<file path="config.mk">
export PLATFORM = asap7
export DESIGN_NAME = if_fetch_stage
export DESIGN_NICKNAME = d
export VERILOG_FILES = /design/src/rtl/kgp_if_pkg.sv /design/src/rtl/if_fetch_stage_fetch_queue.sv /design/src/rtl/if_fetch_stage.sv
export SDC_FILE = /design/constraint.sdc
export NUM_CORES = 1
export LEC_CHECK = 0
export BUFFER_PORTS_ARGS = -buffer_cell BUFx3_ASAP7_75t_R
export CAP_MARGIN = 20
export CORE_ASPECT_RATIO = 1.25
export CORE_MARGIN = 2.5
export CORE_UTILIZATION = 30
export CORNER = TC
export DETAILED_ROUTE_END_ITERATION = 16
export PLACE_DENSITY = 0.54
export SLEW_MARGIN = 5
export SYNTH_ARGS = -nofsm -noshare
export SYNTH_HDL_FRONTEND = slang
export SYNTH_HIERARCHICAL = 1
export SYNTH_MINIMUM_KEEP_SIZE = 0
export SYNTH_SLANG_ARGS = --single-unit
export TNS_END_PERCENT = 20
</file>
<file path="constraint.sdc">
# times in ps, capacitances in fF
create_clock -name clk_i -period 360 [get_ports clk_i]
set_input_delay 0 -clock clk_i [delete_from_list [all_inputs] [get_ports clk_i]]
set_output_delay 0 -clock clk_i [all_outputs]
set_load 1 [all_outputs]
</file>
<file path="src/rtl/kgp_if_pkg.sv">
// Shared types and constants for the KGP_RISC instruction-fetch stage.
package kgp_if_pkg;

    localparam int PC_W     = 8;
    localparam int INSTR_W  = 32;
    localparam int FQ_DEPTH = 2;

    localparam logic [INSTR_W-1:0] NOP_INSTR = '0;

    typedef enum logic [1:0] {
        FETCH,
        WAIT_ACK,
        DISCARD
    } fetch_state_e;

    typedef struct packed {
        logic [INSTR_W-1:0] instr;
        logic [PC_W-1:0]    npc;
    } fq_entry_t;

endpackage

</file>
<file path="src/rtl/if_fetch_stage_fetch_queue.sv">
// Small synchronous FIFO of fetched {instr, npc} entries with flush and a combinational head.
module fetch_queue
    import kgp_if_pkg::*;
#(
    parameter int DEPTH = 2,
    parameter int CNT_W = $clog2(DEPTH + 1)
) (
    input  logic             clk_i,
    input  logic             rst_ni,
    input  logic             flush_i,
    input  logic             push_i,
    input  fq_entry_t        push_data_i,
    input  logic             pop_i,
    output fq_entry_t        head_o,
    output logic [CNT_W-1:0] count_o
);

    localparam int PTR_W = (DEPTH > 1) ? $clog2(DEPTH) : 1;
    localparam logic [PTR_W-1:0] LAST_PTR = PTR_W'(DEPTH - 1);

    fq_entry_t        mem_q [DEPTH];
    logic [PTR_W-1:0] wr_ptr_q, wr_ptr_d;
    logic [PTR_W-1:0] rd_ptr_q, rd_ptr_d;
    logic [CNT_W-1:0] count_q, count_d;
    logic             do_push, do_pop;

    // A pop frees a slot in the same cycle, so push into a full queue is legal then.
    assign do_pop  = pop_i && (count_q != '0) && !flush_i;
    assign do_push = push_i && !flush_i && ((count_q != CNT_W'(DEPTH)) || do_pop);

    always_comb begin
        wr_ptr_d = wr_ptr_q;
        rd_ptr_d = rd_ptr_q;
        count_d  = count_q;
        if (flush_i) begin
            wr_ptr_d = '0;
            rd_ptr_d = '0;
            count_d  = '0;
        end else begin
            if (do_push) begin
                wr_ptr_d = (wr_ptr_q == LAST_PTR) ? '0 : wr_ptr_q + PTR_W'(1);
            end
            if (do_pop) begin
                rd_ptr_d = (rd_ptr_q == LAST_PTR) ? '0 : rd_ptr_q + PTR_W'(1);
            end
            count_d = count_q + CNT_W'(do_push) - CNT_W'(do_pop);
        end
    end

    always_ff @(posedge clk_i or negedge rst_ni) begin
        if (!rst_ni) begin
            wr_ptr_q <= '0;
            rd_ptr_q <= '0;
            count_q  <= '0;
        end else begin
            wr_ptr_q <= wr_ptr_d;
            rd_ptr_q <= rd_ptr_d;
            count_q  <= count_d;
        end
    end

    always_ff @(posedge clk_i) begin
        if (do_push) begin
            mem_q[wr_ptr_q] <= push_data_i;
        end
    end

    assign head_o  = mem_q[rd_ptr_q];
    assign count_o = count_q;

endmodule

</file>
<file path="src/rtl/if_fetch_stage.sv">
// KGP_RISC instruction-fetch stage: PC, imem req/ack handshake, redirect/stall handling,
// and presentation of the fetch-queue head to IF/ID.
module if_fetch_stage
    import kgp_if_pkg::*;
#(
    parameter logic [PC_W-1:0] RESET_PC = 8'h00
) (
    input  logic               clk_i,
    input  logic               rst_ni,
    output logic               imem_req_o,
    output logic [PC_W-1:0]    imem_addr_o,
    input  logic               imem_ack_i,
    input  logic [INSTR_W-1:0] imem_rdata_i,
    input  logic               redirect_i,
    input  logic [PC_W-1:0]    redirect_pc_i,
    input  logic               stall_i,
    output logic [INSTR_W-1:0] instr_out_o,
    output logic [PC_W-1:0]    npc_out_o,
    output logic               instr_valid_o
);

    localparam int CNT_W = $clog2(FQ_DEPTH + 1);

    fetch_state_e     state_q, state_d;
    logic [PC_W-1:0]  fetch_pc_q, fetch_pc_d;
    logic [PC_W-1:0]  addr_q, addr_d;
    logic             run_q;
    logic             req, push, pop, has_room, present;
    logic [PC_W-1:0]  addr;
    logic [CNT_W-1:0] count;
    fq_entry_t        head, push_entry;

    assign pop        = (count != '0) && !stall_i && !redirect_i;
    assign has_room   = (count < CNT_W'(FQ_DEPTH)) || pop;
    assign push_entry = '{instr: imem_rdata_i, npc: addr + PC_W'(1)};

    always_comb begin
        state_d    = state_q;
        fetch_pc_d = fetch_pc_q;
        addr_d     = addr_q;
        addr       = addr_q;
        req        = 1'b0;
        push       = 1'b0;
        unique case (state_q)
            FETCH: begin
                addr = fetch_pc_q;
                // run_q keeps the request low until the first edge after reset release.
                if (run_q && has_room && !redirect_i) begin
                    req = 1'b1;
                    if (imem_ack_i) begin
                        push       = 1'b1;
                        fetch_pc_d = fetch_pc_q + PC_W'(1);
                    end else begin
                        state_d = WAIT_ACK;
                        addr_d  = fetch_pc_q;
                    end
                end
            end
            WAIT_ACK: begin
                req = 1'b1;
                if (imem_ack_i) begin
                    push       = 1'b1;
                    fetch_pc_d = fetch_pc_q + PC_W'(1);
                    state_d    = FETCH;
                end
            end
            DISCARD: begin
                req = 1'b1;
                if (imem_ack_i) begin
                    state_d = FETCH;
                end
            end
            default: state_d = FETCH;
        endcase

        // Old-path data acked now is dropped; an unacked request must still be drained.
        if (redirect_i) begin
            push       = 1'b0;
            fetch_pc_d = redirect_pc_i;
            state_d    = (req && !imem_ack_i) ? DISCARD : FETCH;
        end
    end

    always_ff @(posedge clk_i or negedge rst_ni) begin
        if (!rst_ni) begin
            state_q    <= FETCH;
            fetch_pc_q <= RESET_PC;
            addr_q     <= RESET_PC;
            run_q      <= 1'b0;
        end else begin
            state_q    <= state_d;
            fetch_pc_q <= fetch_pc_d;
            addr_q     <= addr_d;
            run_q      <= 1'b1;
        end
    end

    fetch_queue #(
        .DEPTH (FQ_DEPTH)
    ) u_fetch_queue (
        .clk_i       (clk_i),
        .rst_ni      (rst_ni),
        .flush_i     (redirect_i),
        .push_i      (push),
        .push_data_i (push_entry),
        .pop_i       (pop),
        .head_o      (head),
        .count_o     (count)
    );

    assign present = (count != '0) && !redirect_i;

    always_comb begin
        instr_out_o   = NOP_INSTR;
        npc_out_o     = '0;
        instr_valid_o = present;
        if (present) begin
            instr_out_o = head.instr;
            npc_out_o   = head.npc;
        end
    end

    assign imem_req_o  = req;
    assign imem_addr_o = addr;

endmodule

</file>
Word-level counts from Yosys, hierarchy flattened. Memory sizes are Yosys's and may differ from the RTL's. Index checks and enable logic that the tools add are counted.

Flip-flop bits (word level): 23. RAM bits: 80. Bits of input ports: 45. Output and inout port bits: 50. Word-level logic and storage cells: 74. Memories: 1.

Memories: u_fetch_queue.mem_q (words 2, bits a word 40, rd ports 1, clocked after memory_dff 0, write ports 1, RTL line if_fetch_stage_fetch_queue.sv:21) `fq_entry_t mem_q [DEPTH];`.

$add $sub $neg: 6. $lt $le $gt $ge: 1. Equality and inequality tests: 6. Multiplexer cells: 28. Bitwise gates (word level): 1. Reductions and logical operators: 24.

Operators by type and width (count): $mux W8 (5); $mux W32 (1); $add A8 B1 Y8 const B (2); $pmux W8 S2 (1); $mux W1 (12); $mux W2 (6); $logic_and A1 B1 Y1 (10); $ne A3 B3 Y1 const B (2); $reduce_and A3 Y1 (2); $reduce_bool A2 Y1 (3); $pmux W1 S2 (2); $pmux W2 S2 (1); $logic_not A1 Y1 (3); $ne A3 B1 Y1 const B (1); $reduce_bool A3 Y1 (1); $add A1 B1 Y1 const B (2); $add A2 B1 Y2 (1); $eq A2 B1 Y1 const B (1); $eq A2 B2 Y1 const B (1); $logic_not A2 Y1 (1); $logic_or A1 B1 Y1 (2); $lt A2 B2 Y1 const B (1); $ne A2 B2 Y1 const B (1); $reduce_and A2 Y1 (1); 3 further kinds (3).

Logic depth before layout (Yosys ltp). Gate-level depths: netlist of run 1.

Depth after elaboration: 14. Gate-level depth with buffers: 10. Depth with buffers taken out: 8.

Modules after synthesis. The synthesis of run 1 kept the hierarchy.

By module, submodules not included: fetch_queue (times used 1, cells an instance 468, area each 57.504 sq um, sequential area each 24.844 sq um); if_fetch_stage (times used 1, cells an instance 192, area each 22.920 sq um, sequential area each 7.203 sq um).

Worst setup path after synthesis of run 1. OpenSTA, ideal clock, no wires.

Kind: register to register. From: register u_fetch_queue.count_q[1], in the netlist u_fetch_queue/count_o[1]. To: memory u_fetch_queue/mem_q[1][31] (netlist bit). Library setup time: 5.7 ps. Arrival time: 319.8 ps. Data required time: 354.3 ps. Slack: 34.5 ps. Stages on the path, launching flop included: 10. Buffers on the path: 2. Period minus slack after synthesis: 325.5 ps. Cell sequence: DFFASRHQNx1 -> INVx2 -> OA21x2 -> BUFx2 -> AND2x2 -> INVx1 -> AO31x2 -> BUFx2 -> OR4x1 -> OA21x2.

Longest elaborated chain between the ends: 13. Elaborated cells on any way between the ends: 18. Classes of those cells: 1 x order compare; 1 x eq/ne; 5 x mux; 11 x reduce/logical.

RTL lines: start: declaration (RTL line if_fetch_stage_fetch_queue.sv:24) `logic [CNT_W-1:0] count_q, count_d;`; start signal: assignment (RTL line if_fetch_stage_fetch_queue.sv:58) `count_q <= count_d;`; $reduce_bool A2 Y1 (*) (RTL line if_fetch_stage.sv:33) `assign pop = (count != '0) && !stall_i && !redirect_i;`; $logic_and A1 B1 Y1 (*) (2 in a row) (RTL line if_fetch_stage.sv:33); net pop (RTL line if_fetch_stage.sv:28) `logic req, push, pop, has_room, present;`; $logic_or A1 B1 Y1 (RTL line if_fetch_stage.sv:34) `assign has_room = (count < CNT_W'(FQ_DEPTH)) || pop;`; $logic_and A1 B1 Y1 (2 in a row) (RTL line if_fetch_stage.sv:48) `if (run_q && has_room && !redirect_i) begin`; $mux W1 (RTL line if_fetch_stage.sv:48); $pmux W1 S2 (RTL line if_fetch_stage.sv:44) `unique case (state_q)`; $mux W1 (RTL line if_fetch_stage.sv:77) `if (redirect_i) begin`; $logic_and A1 B1 Y1 (RTL line if_fetch_stage_fetch_queue.sv:29) `assign do_push = push_i && !flush_i && ((count_q != CNT_W'(DEPTH)) || do_pop);`; $logic_and A1 B1 Y1 (*) (RTL line if_fetch_stage_fetch_queue.sv:29); $mux W1 (*) (RTL line if_fetch_stage_fetch_queue.sv:63) `if (do_push) begin`; $mux W1 (implied by the code) (*) (RTL line if_fetch_stage_fetch_queue.sv:64) `mem_q[wr_ptr_q] <= push_data_i;`; end: declaration (RTL line if_fetch_stage_fetch_queue.sv:21).

Mark *: on every way through the listed nets, which the timed path passes. The rest lies on a longest branch.

Worst setup path in the final report of run 1.
From: register u_fetch_queue.count_q[1], in the netlist u_fetch_queue/count_o[1]. To: memory u_fetch_queue/mem_q[1][18] (netlist bit).

Longest elaborated chain between the ends: 13. Elaborated cells on any way between the ends: 18. Classes of those cells: 1 x order compare; 1 x eq/ne; 5 x mux; 11 x reduce/logical.

RTL lines (RTL line): $reduce_bool A2 Y1 (if_fetch_stage.sv:33); $logic_and A1 B1 Y1 (2 in a row) (if_fetch_stage.sv:33); $logic_or A1 B1 Y1 (*) (if_fetch_stage.sv:34); $logic_and A1 B1 Y1 (*) (2 in a row) (if_fetch_stage.sv:48); $mux W1 (*) (if_fetch_stage.sv:48); $pmux W1 S2 (*) (if_fetch_stage.sv:44); $mux W1 (*) (if_fetch_stage.sv:77); net push (if_fetch_stage.sv:28); $logic_and A1 B1 Y1 (*) (2 in a row) (if_fetch_stage_fetch_queue.sv:29); $mux W1 (*) (if_fetch_stage_fetch_queue.sv:63); $mux W1 (implied by the code) (*) (if_fetch_stage_fetch_queue.sv:64).

Marks and branches as above.

==> run_results.csv, run 1 <==
group,metric,value,unit
pwr,vdd_drop_max,3.06,mV
drt,drt-m2-wl,838,um
pwr,pwr-share-seq,49.0,%
timing,tightest_slew,166,ps
grt,gr-total-overflow,0,
pwr,p_sw,315,uW
placement,place_congestion,0.522,
pwr,pwr-share-comb,32.6,%
synthesis,seq_area_frac_synth,39.8,%
placement,dpl.hpwl,1340,um
worst_setup_path,worstSetupPathType,"flop to flop",
timing,rsz0062_at_grt,"yes",
clock_network,clock_sinks,103,
drt,ant_nets,0,
cells_and_area,area_growth,28.5,%
grt,grt_use_total,5.26,%
synthesis,synth_flop_cell,"DFFHQNx1",
floorplan,core.rowCount,67,
pwr,p_sw_share,30.4,%
run_status,status,"finished clean",
cells_and_area,fin_util,39.2,%
timing,setup_violations,0,
floorplan,core,264,um2
timing,fmax,2850,MHz
synthesis,yosysWarnings,33,
synthesis,synthAdderAreaFrac,0,%
pwr,pwr-share-clk,18.4,%
placement,dp.cells,879,
worst_hold_path,whs_path_depth,5,
worst_setup_path,reg2reg_to,"u_fetch_queue/mem_q[1][18]",
timing,drv_slew,0,
floorplan,fp.dieW,19.6,um
clock_network,path_clk_slew,36,ps
synthesis,netlist_area,80.4,um2
drt,post-route-drc-count,0,
placement,port_buffers,94,
drt,drt_iter0_markers,93,
synthesis,async_flop_share,22.3,%
clock_network,numCtsBuffers,9,
worst_setup_path,required,416,ps
synthesis,yosys.area_share.xor_xnor,1.81,%
worst_hold_path,hp-start,"imem_rdata_i[17]",
worst_setup_path,cp_max_fo,40,
drt,dr_wl_m4,125,um
pwr,fin_total_pwr,1.04,mW
worst_setup_path,worst_setup_path_end_kind,"flop",
worst_setup_path,reg2reg_depth,7,
clock_network,post_cts.repair.setup_buffers,0,
floorplan,die_area,458,um2
synthesis,avgSynthCellArea,0.122,um2
timing,hold-worst-slack,4.85,ps
worst_setup_path,startpoint_type,"flop",
clock_network,root_buffer,"BUFx4",
grt,grt_pass1_vias,6011,
synthesis,synth_comb_area_leader,"simple AND/OR/NAND/NOR gates",
timing,hold_viol,0,
floorplan,num_io_pins,95,
drt,first_pass_iters,3,
job,max_cap_viol_count,0,
floorplan,initial_core_util,30.5,%
grt,grt_max_degree,59,
synthesis,synth_compound_area_share,22.8,%
cells_and_area,diodes,0,
clock_network,cts_max_level,3,
worst_hold_path,hold_path.class,"input pin to flop",
clock_network,cts_tree,"done",
timing,fin_crit_sh,97.6,%
timing,fin_crit,351,ps
cells_and_area,final_cells,1032,
synthesis,ys_ff_latch,103,
drt,wl_per_cell,1.95,um
pwr,p_leak,93.0,nW
worst_hold_path,holdPathEnd,"u_fetch_queue/mem_q[1][25]",
synthesis,yosysUniqueCellTypes,35,
timing,clock_skew,5.83,ps
pwr,cellPowerDensity,10000,nW/um2
synthesis,yosys.area_share.simple,24.6,%
clock_network,clk-insertion-delay-late,69,ps
drt,drt-total-wl,2020,um
worst_setup_path,ff2ff_setup_slack,9,ps
pwr,p_int,723,uW
clock_network,cts_buffer_depth,2,
synthesis,synthCells,660,
cells_and_area,drive_above_1_share,52.3,%
cells_and_area,design_area,103,um2
timing,slew_headroom,48.2,%
placement,placed_cell_area,91.2,um2
cells_and_area,nets,938,
drt,wl_m3,989,um
floorplan,die_h,23.3,um
worst_setup_path,arrival,408,ps
drt,drt-vias-per-instance,6.11,
grt,grt_pass1_wl,3100,um
drt,vias,6301,
worst_setup_path,r2r-start,"u_fetch_queue/count_o[1]",
[sequential cells by signal (all words and copies together), names as in the netlist]
signal and count:
addr_q 8, fetch_pc_q 8, run_q 1, state_q 2, u_fetch_queue/count_o 2, u_fetch_queue/mem_q 80, u_fetch_queue/rd_ptr_q 1, u_fetch_queue/wr_ptr_q 1
[power groups by stage]
stage	Combinational (mW)	Sequential, mW	Clock (mW)
finish	0.338	0.509	0.192
global route	0.359	0.514	0.204
CTS	0.340	0.509	0.194
detailed placement	0.315	0.523	0
global placement	0.314	0.524	0
floorplan	0.263	0.519	0
[layout by cell type, fill, tap and decap left out, drive strengths merged]
cell | synthesis | routed
INV | 103 | 107
DFFASRHQN | 23 | 23
OR3 | 6 | 6
TIEHI | 2 | 24
XOR2 | 2 | 2
AND4 | 3 | 3
OR5 | 1 | 1
OR2 | 4 | 4
OAI21 | 5 | 5
BUF | 51 | 261
OA31 | 1 | 1
AOI21 | 8 | 8
XNOR2 | 7 | 7
OA211 | 5 | 5
AOI211 | 1 | 1
NAND2 | 51 | 51
CKINVDC | 0 | 2
NOR2 | 6 | 6
OA21 | 90 | 90
AND3 | 51 | 51
OR4 | 42 | 42
AO32 | 3 | 3
AO22 | 3 | 3
AND2 | 52 | 52
AO31 | 1 | 1
DFFHQN | 80 | 80
AO21 | 59 | 59
[cell usage after synthesis, types with 4 or more instances]
cell / count / area share, %
OR2x2: 4 / 0.44
BUFx2: 44 / 4.0
OAI21x1: 5 / 0.73
BUFx6f: 5 / 0.91
AO21x1: 21 / 2.3
INVx1: 101 / 5.5
AO21x2: 38 / 4.8
AND2x2: 52 / 5.7
OA21x2: 90 / 11
OR3x1: 6 / 0.65
DFFHQNx1: 80 / 29
DFFASRHQNx1: 23 / 11
AND3x1: 50 / 5.4
OR4x1: 42 / 5.3
NOR2x1: 6 / 0.65
OA211x2: 5 / 0.73
XNOR2x2: 6 / 1.2
NAND2x1: 50 / 5.4
AOI21x1: 8 / 1.2
[layout make-up]
type	instances	area, um2
tie	24	1.05
fill	1400	160
timing repair buffer	251	20.1
clock inverter	6	1.04
clock buffer	10	1.04
sequential	103	32.0
tap	134	3.91
multi-input combinational	401	39.6
inverter	103	4.56
[what timing repair did]
| action | 4_1_cts | 5_1_grt |
|---|---|---|
| hold buffers | 136 | 1 |
| gates resized for setup | 0 | 2 |
| endpoints found under the hold margin | 103 | 2 |
| endpoints found under the setup margin | 0 | 16 |
[logic make-up after synthesis]
kind of cell	after synthesis
simple gates	216
buf+inv	154
xor+xnor	9
compound gates	176
flops	103
other cells	2
[worst max path at each step]
stage	startpoint	endpoint	slack, ps
3_5_place_dp	u_fetch_queue/count_o[1]	u_fetch_queue/mem_q[1][24]	15
5_1_grt	u_fetch_queue/count_o[1]	u_fetch_queue/mem_q[1][17]	-0.7
4_1_cts	u_fetch_queue/count_o[1]	u_fetch_queue/mem_q[0][34]	12
6_report	u_fetch_queue/count_o[1]	u_fetch_queue/mem_q[1][18]	9
2_1_floorplan	u_fetch_queue/count_o[1]	u_fetch_queue/mem_q[1][31]	34
3_3_place_gp	u_fetch_queue/count_o[1]	u_fetch_queue/mem_q[1][20]	18
[critical path, cell delays in order (launching register included)]
cell and delay [ps]:
DFFASRHQNx1 68, INVx2 17, OA21x2 23, OAI21x1 24
AND4x1 49, OA31x2 47, AND3x4 64, OA21x2 37
[through the flow]
| step | worst slack, ps | setup TNS [ps] |
|---|---|---|
| after floorplan | 34.5 | 0 |
| after global placement | 18.2 | 0 |
| after detailed placement | 15.3 | 0 |
| after CTS | 12.5 | 0 |
| after global routing | -0.661 | -1.99 |
| final | 8.54 | 0 |
[routing by layer]
metal  part of all wire (%)  global-route usage (%)
M5                      3.1                    1.25
M2                       42                    11.7
M7                        0                       0
M3                       49                    10.9
M4                      6.2                    1.52
M6                        0                       0
(Power assumes the default switching activity.)
==> run 2: changes to the inputs <==
--- a/config.mk
+++ b/config.mk
@@ -13,6 +13,7 @@
 export CORNER = TC
 export DETAILED_ROUTE_END_ITERATION = 16
 export PLACE_DENSITY = 0.54
+export REMOVE_ABC_BUFFERS = 1
 export SLEW_MARGIN = 5
 export SYNTH_ARGS = -nofsm -noshare
 export SYNTH_HDL_FRONTEND = slang
==> constraint.sdc (replaced) <==
# times in ps, capacitances in fF
create_clock -name clk_i -period 375 [get_ports clk_i]
set_input_delay 0 -clock clk_i [delete_from_list [all_inputs] [get_ports clk_i]]
set_output_delay 0 -clock clk_i [all_outputs]
set_load 1 [all_outputs]
==> run 2 against run 1 <==
Compared with the run above:
- routed wire length down 0.69%
- fmax shrank 4.6%
- count of clock-buffer cells in the layout did not move
- critical path depth unchanged
- critical path type unchanged
- critical endpoint is now u_fetch_queue/mem_q[1][24]
==> run_results.csv, run 2 (synthesis results as in run 1) <==
group,metric,value,unit
run_status,status,"finished clean",
worst_setup_path,worst_setup_path_end_kind,"flop",
drt,vias,6360,
worst_setup_path,ff2ff_setup_slack,7,ps
pwr,vdd_drop_max,2.72,mV
worst_setup_path,cpMaxStageDelayCell,"AND3x4",
worst_setup_path,required,434,ps
floorplan,core,264,um2
pwr,p_sw,295,uW
floorplan,fp.dieW,19.6,um
floorplan,core.rowCount,67,
worst_hold_path,hold_path.class,"input pin to asynchronous set/reset pin",
worst_setup_path,reg2reg_to,"u_fetch_queue/mem_q[1][24]",
worst_setup_path,max_stage_delay,71,ps
drt,wl_m3,943,um
clock_network,cts_max_level,3,
cells_and_area,final_cell_mix,"133 x BUFx2, 111 x BUFx3, 101 x INVx1",
drt,ant_nets,0,
cells_and_area,largest_reg_flops,80,
drt,drt-vias-per-instance,6.20,
timing,fin_crit_sh,98.2,%
timing,hold_viol,0,
pwr,cellPowerDensity,9800,nW/um2
drt,first_pass_iters,3,
pwr,p_int,712,uW
timing,fin_setup_tns,0,ps
worst_setup_path,startpoint_type,"flop",
worst_setup_path,cp_max_fo,40,
grt,grt_use_total,5.27,%
cells_and_area,diodes,0,
clock_network,path_clk_slew,30,ps
clock_network,root_buffer,"BUFx4",
timing,slew_headroom,49.2,%
drt,dr_wl_m4,143,um
timing,fin_crit,368,ps
pwr,pwr-share-clk,19.6,%
cells_and_area,drive_above_1_share,52.1,%
placement,pre_cts_slack,4.12,ps
timing,drv_slew,0,
clock_network,cts_tree,"done",
worst_setup_path,reg2reg_depth,7,
drt,drt-m2-wl,859,um
grt,grt_max_degree,59,
placement,port_buffers,94,
cells_and_area,fin_util,38.9,%
drt,post-route-drc-count,0,
cells_and_area,area_growth,27.7,%
floorplan,num_io_pins,95,
clock_network,clock_sinks,103,
drt,wl_per_cell,1.95,um
grt,gr-total-overflow,0,
clock_network,cts_buffer_depth,2,
timing,fmax,2720,MHz
cells_and_area,largestRegisters,"u_fetch_queue/mem_q: 80 flops, addr_q: 8 flops, fetch_pc_q: 8 flops",
cells_and_area,final_common_cell,"BUFx2",
cells_and_area,nets,933,
timing,tightest_slew,163,ps
pwr,p_sw_share,29.3,%
cells_and_area,top_register,"u_fetch_queue/mem_q",
grt,grt_pass1_vias,5951,
timing,hold-worst-slack,2.87,ps
pwr,pwr-share-comb,31.9,%
placement,dpl.hpwl,1300,um
placement,place_congestion,0.507,
worst_setup_path,cpMostUsedCell,"OA21x2",
pwr,fin_total_pwr,1.01,mW
timing,rsz0062_at_grt,"yes",
job,max_cap_viol_count,0,
timing,setup_ws,6.71,ps
worst_setup_path,worstSetupPathType,"flop to flop",
pwr,p_leak,92.5,nW
worst_setup_path,arrival,428,ps
drt,drt_iter0_markers,121,
timing,clock_skew,5.45,ps
drt,drt-total-wl,2000,um
grt,grt_pass1_wl,3110,um
pwr,pwr-share-seq,48.5,%
worst_setup_path,cp_cell_sequence,"INVx2 > OA21x2 > OAI21x1 > AND4x2 > OA31x2 > AND3x4 > OA21x2",
floorplan,die_h,23.3,um
floorplan,initial_core_util,30.5,%
clock_network,numCtsBuffers,9,
worst_setup_path,r2r-start,"u_fetch_queue/count_o[1]",
clock_network,clk-insertion-delay-late,68,ps
clock_network,post_cts.repair.setup_buffers,0,
timing,setup_violations,0,
floorplan,die_area,458,um2
[run 2: cell type report]
type / instances / area (um2)
clock buffer: 10 / 1.36
clock inverter: 5 / 0.496
fill: 1432 / 161
inverter: 103 / 4.56
multi-input combinational: 401 / 39.6
sequential: 103 / 32.0
tap: 134 / 3.91
tie: 24 / 1.05
timing repair buffer: 246 / 19.7
[run 2: repair_timing]
action / in CTS / in global routing
hold buffers: 132 / 1
gates resized for setup: 0 / 1
setup endpoints to repair: 0 / 55
endpoints found under the hold margin: 103 / 1
[run 2: power by group through the flow]
stage | sequential (mW) | clock (mW) | combinational, mW
after floorplan | 0.501 | 0 | 0.240
after global placement | 0.502 | 0 | 0.300
after detailed placement | 0.502 | 0 | 0.300
after CTS | 0.489 | 0.201 | 0.324
after global routing | 0.494 | 0.210 | 0.341
final | 0.488 | 0.198 | 0.321
[run 2: metrics by stage]
stage | std cells | area, um2
finish | 1026 | 103
detailed placement | 878 | 91.2
floorplan | 631 | 77.2
CTS | 1025 | 103
global route | 1026 | 103
global placement | 878 | 91.2
[run 2: layer usage]
metal,vias up,part of all wire [%],global-route usage (%)
M4,51,7.1,1.60
M5,0,2.7,1.36
M7,-,0,0
M6,0,0,0
M1,2599,-,-
M3,287,47,10.4
M2,3423,43,12.2
[run 2: how the worst max path moves through the flow]
stage                            endpoint                     start
4_1_cts        u_fetch_queue/mem_q[1][37]  u_fetch_queue/count_o[1]
2_1_floorplan  u_fetch_queue/mem_q[0][17]  u_fetch_queue/count_o[1]
3_3_place_gp   u_fetch_queue/mem_q[1][38]  u_fetch_queue/count_o[1]
6_report       u_fetch_queue/mem_q[1][24]  u_fetch_queue/count_o[1]
3_5_place_dp   u_fetch_queue/mem_q[1][38]  u_fetch_queue/count_o[1]
5_1_grt        u_fetch_queue/mem_q[1][33]  u_fetch_queue/count_o[1]
[run 2: worst max-delay path: cells and delay by family, from the launching register on]
family | cells | cell delay [ps]
DFF | 1 | 68
buffers and inverters | 1 | 17
AOI/OAI and AO/OA | 4 | 144
and+or+nand+nor | 2 | 119
==> run 3: changes to the inputs <==
--- a/config.mk
+++ b/config.mk
@@ -7,12 +7,11 @@
 export LEC_CHECK = 0
 export BUFFER_PORTS_ARGS = -buffer_cell BUFx3_ASAP7_75t_R
 export CAP_MARGIN = 20
-export CORE_ASPECT_RATIO = 1.25
 export CORE_MARGIN = 2.5
-export CORE_UTILIZATION = 30
+export CORE_UTILIZATION = 58
 export CORNER = TC
 export DETAILED_ROUTE_END_ITERATION = 16
-export PLACE_DENSITY = 0.54
+export PLACE_DENSITY = 0.87
 export REMOVE_ABC_BUFFERS = 1
 export SLEW_MARGIN = 5
 export SYNTH_ARGS = -nofsm -noshare
==> run 3 against run 2 <==
Compared with the run above:
- first-iteration DRC count rose by 46%
- count of clock-buffer cells in the layout rose by 2
- non-clock buffer count fell by 3
- cell count fell by 5.2%
- critical path depth rose by 2
- routed wire length fell by 3.5%
- power fell by 0.64%
- hold slack improved by 2.6 ps
- final area fell by 1.8%
==> run_results.csv, run 3 (synthesis results as in run 1) <==
group,metric,value,unit
cells_and_area,diodes,0,
worst_setup_path,reg2reg_to,"u_fetch_queue/mem_q[0][17]",
placement,dpl.hpwl,1270,um
drt,post-route-drc-count,0,
grt,busiest_layer,"M3",
worst_setup_path,startpoint_type,"flop",
timing,rsz0062_at_grt,"no",
timing,clock_skew,5.78,ps
worst_setup_path,arrival,412,ps
drt,drt_iter0_markers,177,
timing,fin_crit,357,ps
pwr,p_leak,92.7,nW
grt,grt_pass1_wl,3110,um
job,max_cap_viol_count,0,
grt,grt_use_total,8.26,%
worst_setup_path,crit_cells,9,
drt,dr_wl_m4,241,um
clock_network,cts_tree,"done",
grt,globalRoutem4Util,3.49,%
clock_network,cts_max_level,3,
worst_setup_path,cpMaxStageDelayCell,"DFFASRHQNx1",
grt,use_m2,17.1,%
clock_network,numCtsBuffers,9,
floorplan,die_h,16.8,um
clock_network,root_buffer,"BUFx4",
floorplan,num_io_pins,95,
cells_and_area,nets,930,
worst_setup_path,cpMostUsedCell,"OA21x2",
cells_and_area,largestRegisters,"u_fetch_queue/mem_q: 80 flops, addr_q: 8 flops, fetch_pc_q: 8 flops",
pwr,cellPowerDensity,9920,nW/um2
clock_network,cts_buffer_depth,2,
grt,m3_usage,17.5,%
pwr,fin_total_pwr,1.00,mW
clock_network,path_clk_slew,31,ps
worst_setup_path,worstSetupPathType,"flop to flop",
clock_network,postCtsResizedCells,0,
grt,grt_max_degree,44,
worst_setup_path,required,430,ps
worst_setup_path,cp_max_fo,16,
placement,pre_cts_slack,27.6,ps
clock_network,clock_sinks,103,
worst_setup_path,ff2ff_setup_slack,18,ps
worst_setup_path,worst_setup_path_end_kind,"flop",
clock_network,clk-insertion-delay-late,69,ps
floorplan,core,133,um2
cells_and_area,top_register,"u_fetch_queue/mem_q",
drt,vias,6637,
worst_setup_path,cp_cell_sequence,"INVx2 > OA21x2 > OAI21x1 > AND4x1 > OA31x2 > NAND2x2 > BUFx3 > OA21x2 > BUFx2",
cells_and_area,final_common_cell,"BUFx2",
floorplan,die_area,281,um2
floorplan,core.rowCount,42,
run_status,status,"finished clean",
cells_and_area,final_cell_mix,"133 x BUFx2, 110 x BUFx3, 102 x INVx1",
worst_setup_path,max_stage_delay,68,ps
drt,first_pass_iters,3,
worst_hold_path,hold_path.class,"input pin to asynchronous set/reset pin",
timing,fmax,2800,MHz
timing,drv_slew,0,
timing,tightest_slew,123,ps
floorplan,fp.dieW,16.8,um
worst_setup_path,reg2reg_depth,9,
drt,wl_per_cell,1.98,um
grt,gr-total-overflow,0,
floorplan,initial_core_util,60.5,%
worst_setup_path,r2r-start,"u_fetch_queue/count_o[1]",
clock_network,post_cts.repair.setup_buffers,0,
timing,slew_headroom,61.5,%
cells_and_area,n_fill_cell,621,
timing,fin_crit_sh,95.3,%
placement,port_buffers,94,
drt,ant_nets,0,
worst_setup_path,crit_buf_inv,3,
drt,drt-total-wl,1930,um
timing,setup_violations,0,
timing,setup_ws,17.6,ps
drt,drt-vias-per-instance,6.82,
drt,drt-m2-wl,651,um
drt,wl_m3,988,um
pwr,vdd_drop_max,3.97,mV
cells_and_area,drive_above_1_share,51.7,%
cells_and_area,area_growth,25.4,%
grt,grt_pass1_vias,6430,
worst_setup_path,crit_family,"compound AO/OA/AOI/OAI gates",
timing,hold_viol,0,
placement,place_congestion,0.535,
cells_and_area,largest_reg_flops,80,
run 3: worst max path at each step:
stage | from | to | slack (ps)
detailed placement | state_q[0] | u_fetch_queue/mem_q[1][7] | 28
global placement | state_q[0] | u_fetch_queue/mem_q[1][7] | 32
global route | u_fetch_queue/count_o[1] | u_fetch_queue/mem_q[0][17] | 4
CTS | u_fetch_queue/count_o[1] | u_fetch_queue/mem_q[0][17] | 22
finish | u_fetch_queue/count_o[1] | u_fetch_queue/mem_q[0][17] | 18
floorplan | u_fetch_queue/count_o[1] | u_fetch_queue/mem_q[0][17] | -43
run 3: tightest hold or removal path: stages:
cell and delay [ps]:
BUFx2 13, BUFx2 16, BUFx2 16, BUFx3 15, BUFx2 51
run 3: where the power goes:
group | leakage [nW] | internal [mW] | switching (mW) | total [mW]
clock network | 2.16 | 0.0785 | 0.107 | 0.186
registers | 22.2 | 0.444 | 0.0480 | 0.492
logic | 68.3 | 0.189 | 0.134 | 0.323
run 3: area by class of cell:
class	count	area (um2)	share of cell area, %
repair buffers	243	19.5	19.3
clock inverters	3	0.219	0.217
inverters	103	4.56	4.52
flip-flops and latches	103	32.0	31.8
tie cells	24	1.05	1.04
multi-input cells	401	39.6	39.2
clock buffers	12	1.50	1.49
well taps	84	2.45	2.43
run 3: through the flow:
stage,TNS (ps),hold slack [ps],instance area (um2),instances,utilization [%]
floorplan,-4376,-21.2,77.2,631,-
global placement,0,9.14,89.6,827,67.4
detailed placement,0,9.74,89.6,827,67.4
CTS,0,1.34,101,973,75.9
global route,0,1.80,101,973,75.9
finish,0,5.45,101,973,75.9
run 3: what timing repair did:
item / in CTS / in global routing
hold buffers: 131 / 0
setup endpoints to repair: 0 / 0
endpoints found under the hold margin: 103 / 0
run 3: routing by layer:
layer  vias to the layer above  share of wire [%]
M7                           -                  0
M6                           0                  0
M5                           0                2.6
M4                          64                 12
M3                         462                 51
M2                        3516                 34
M1                        2595                  -
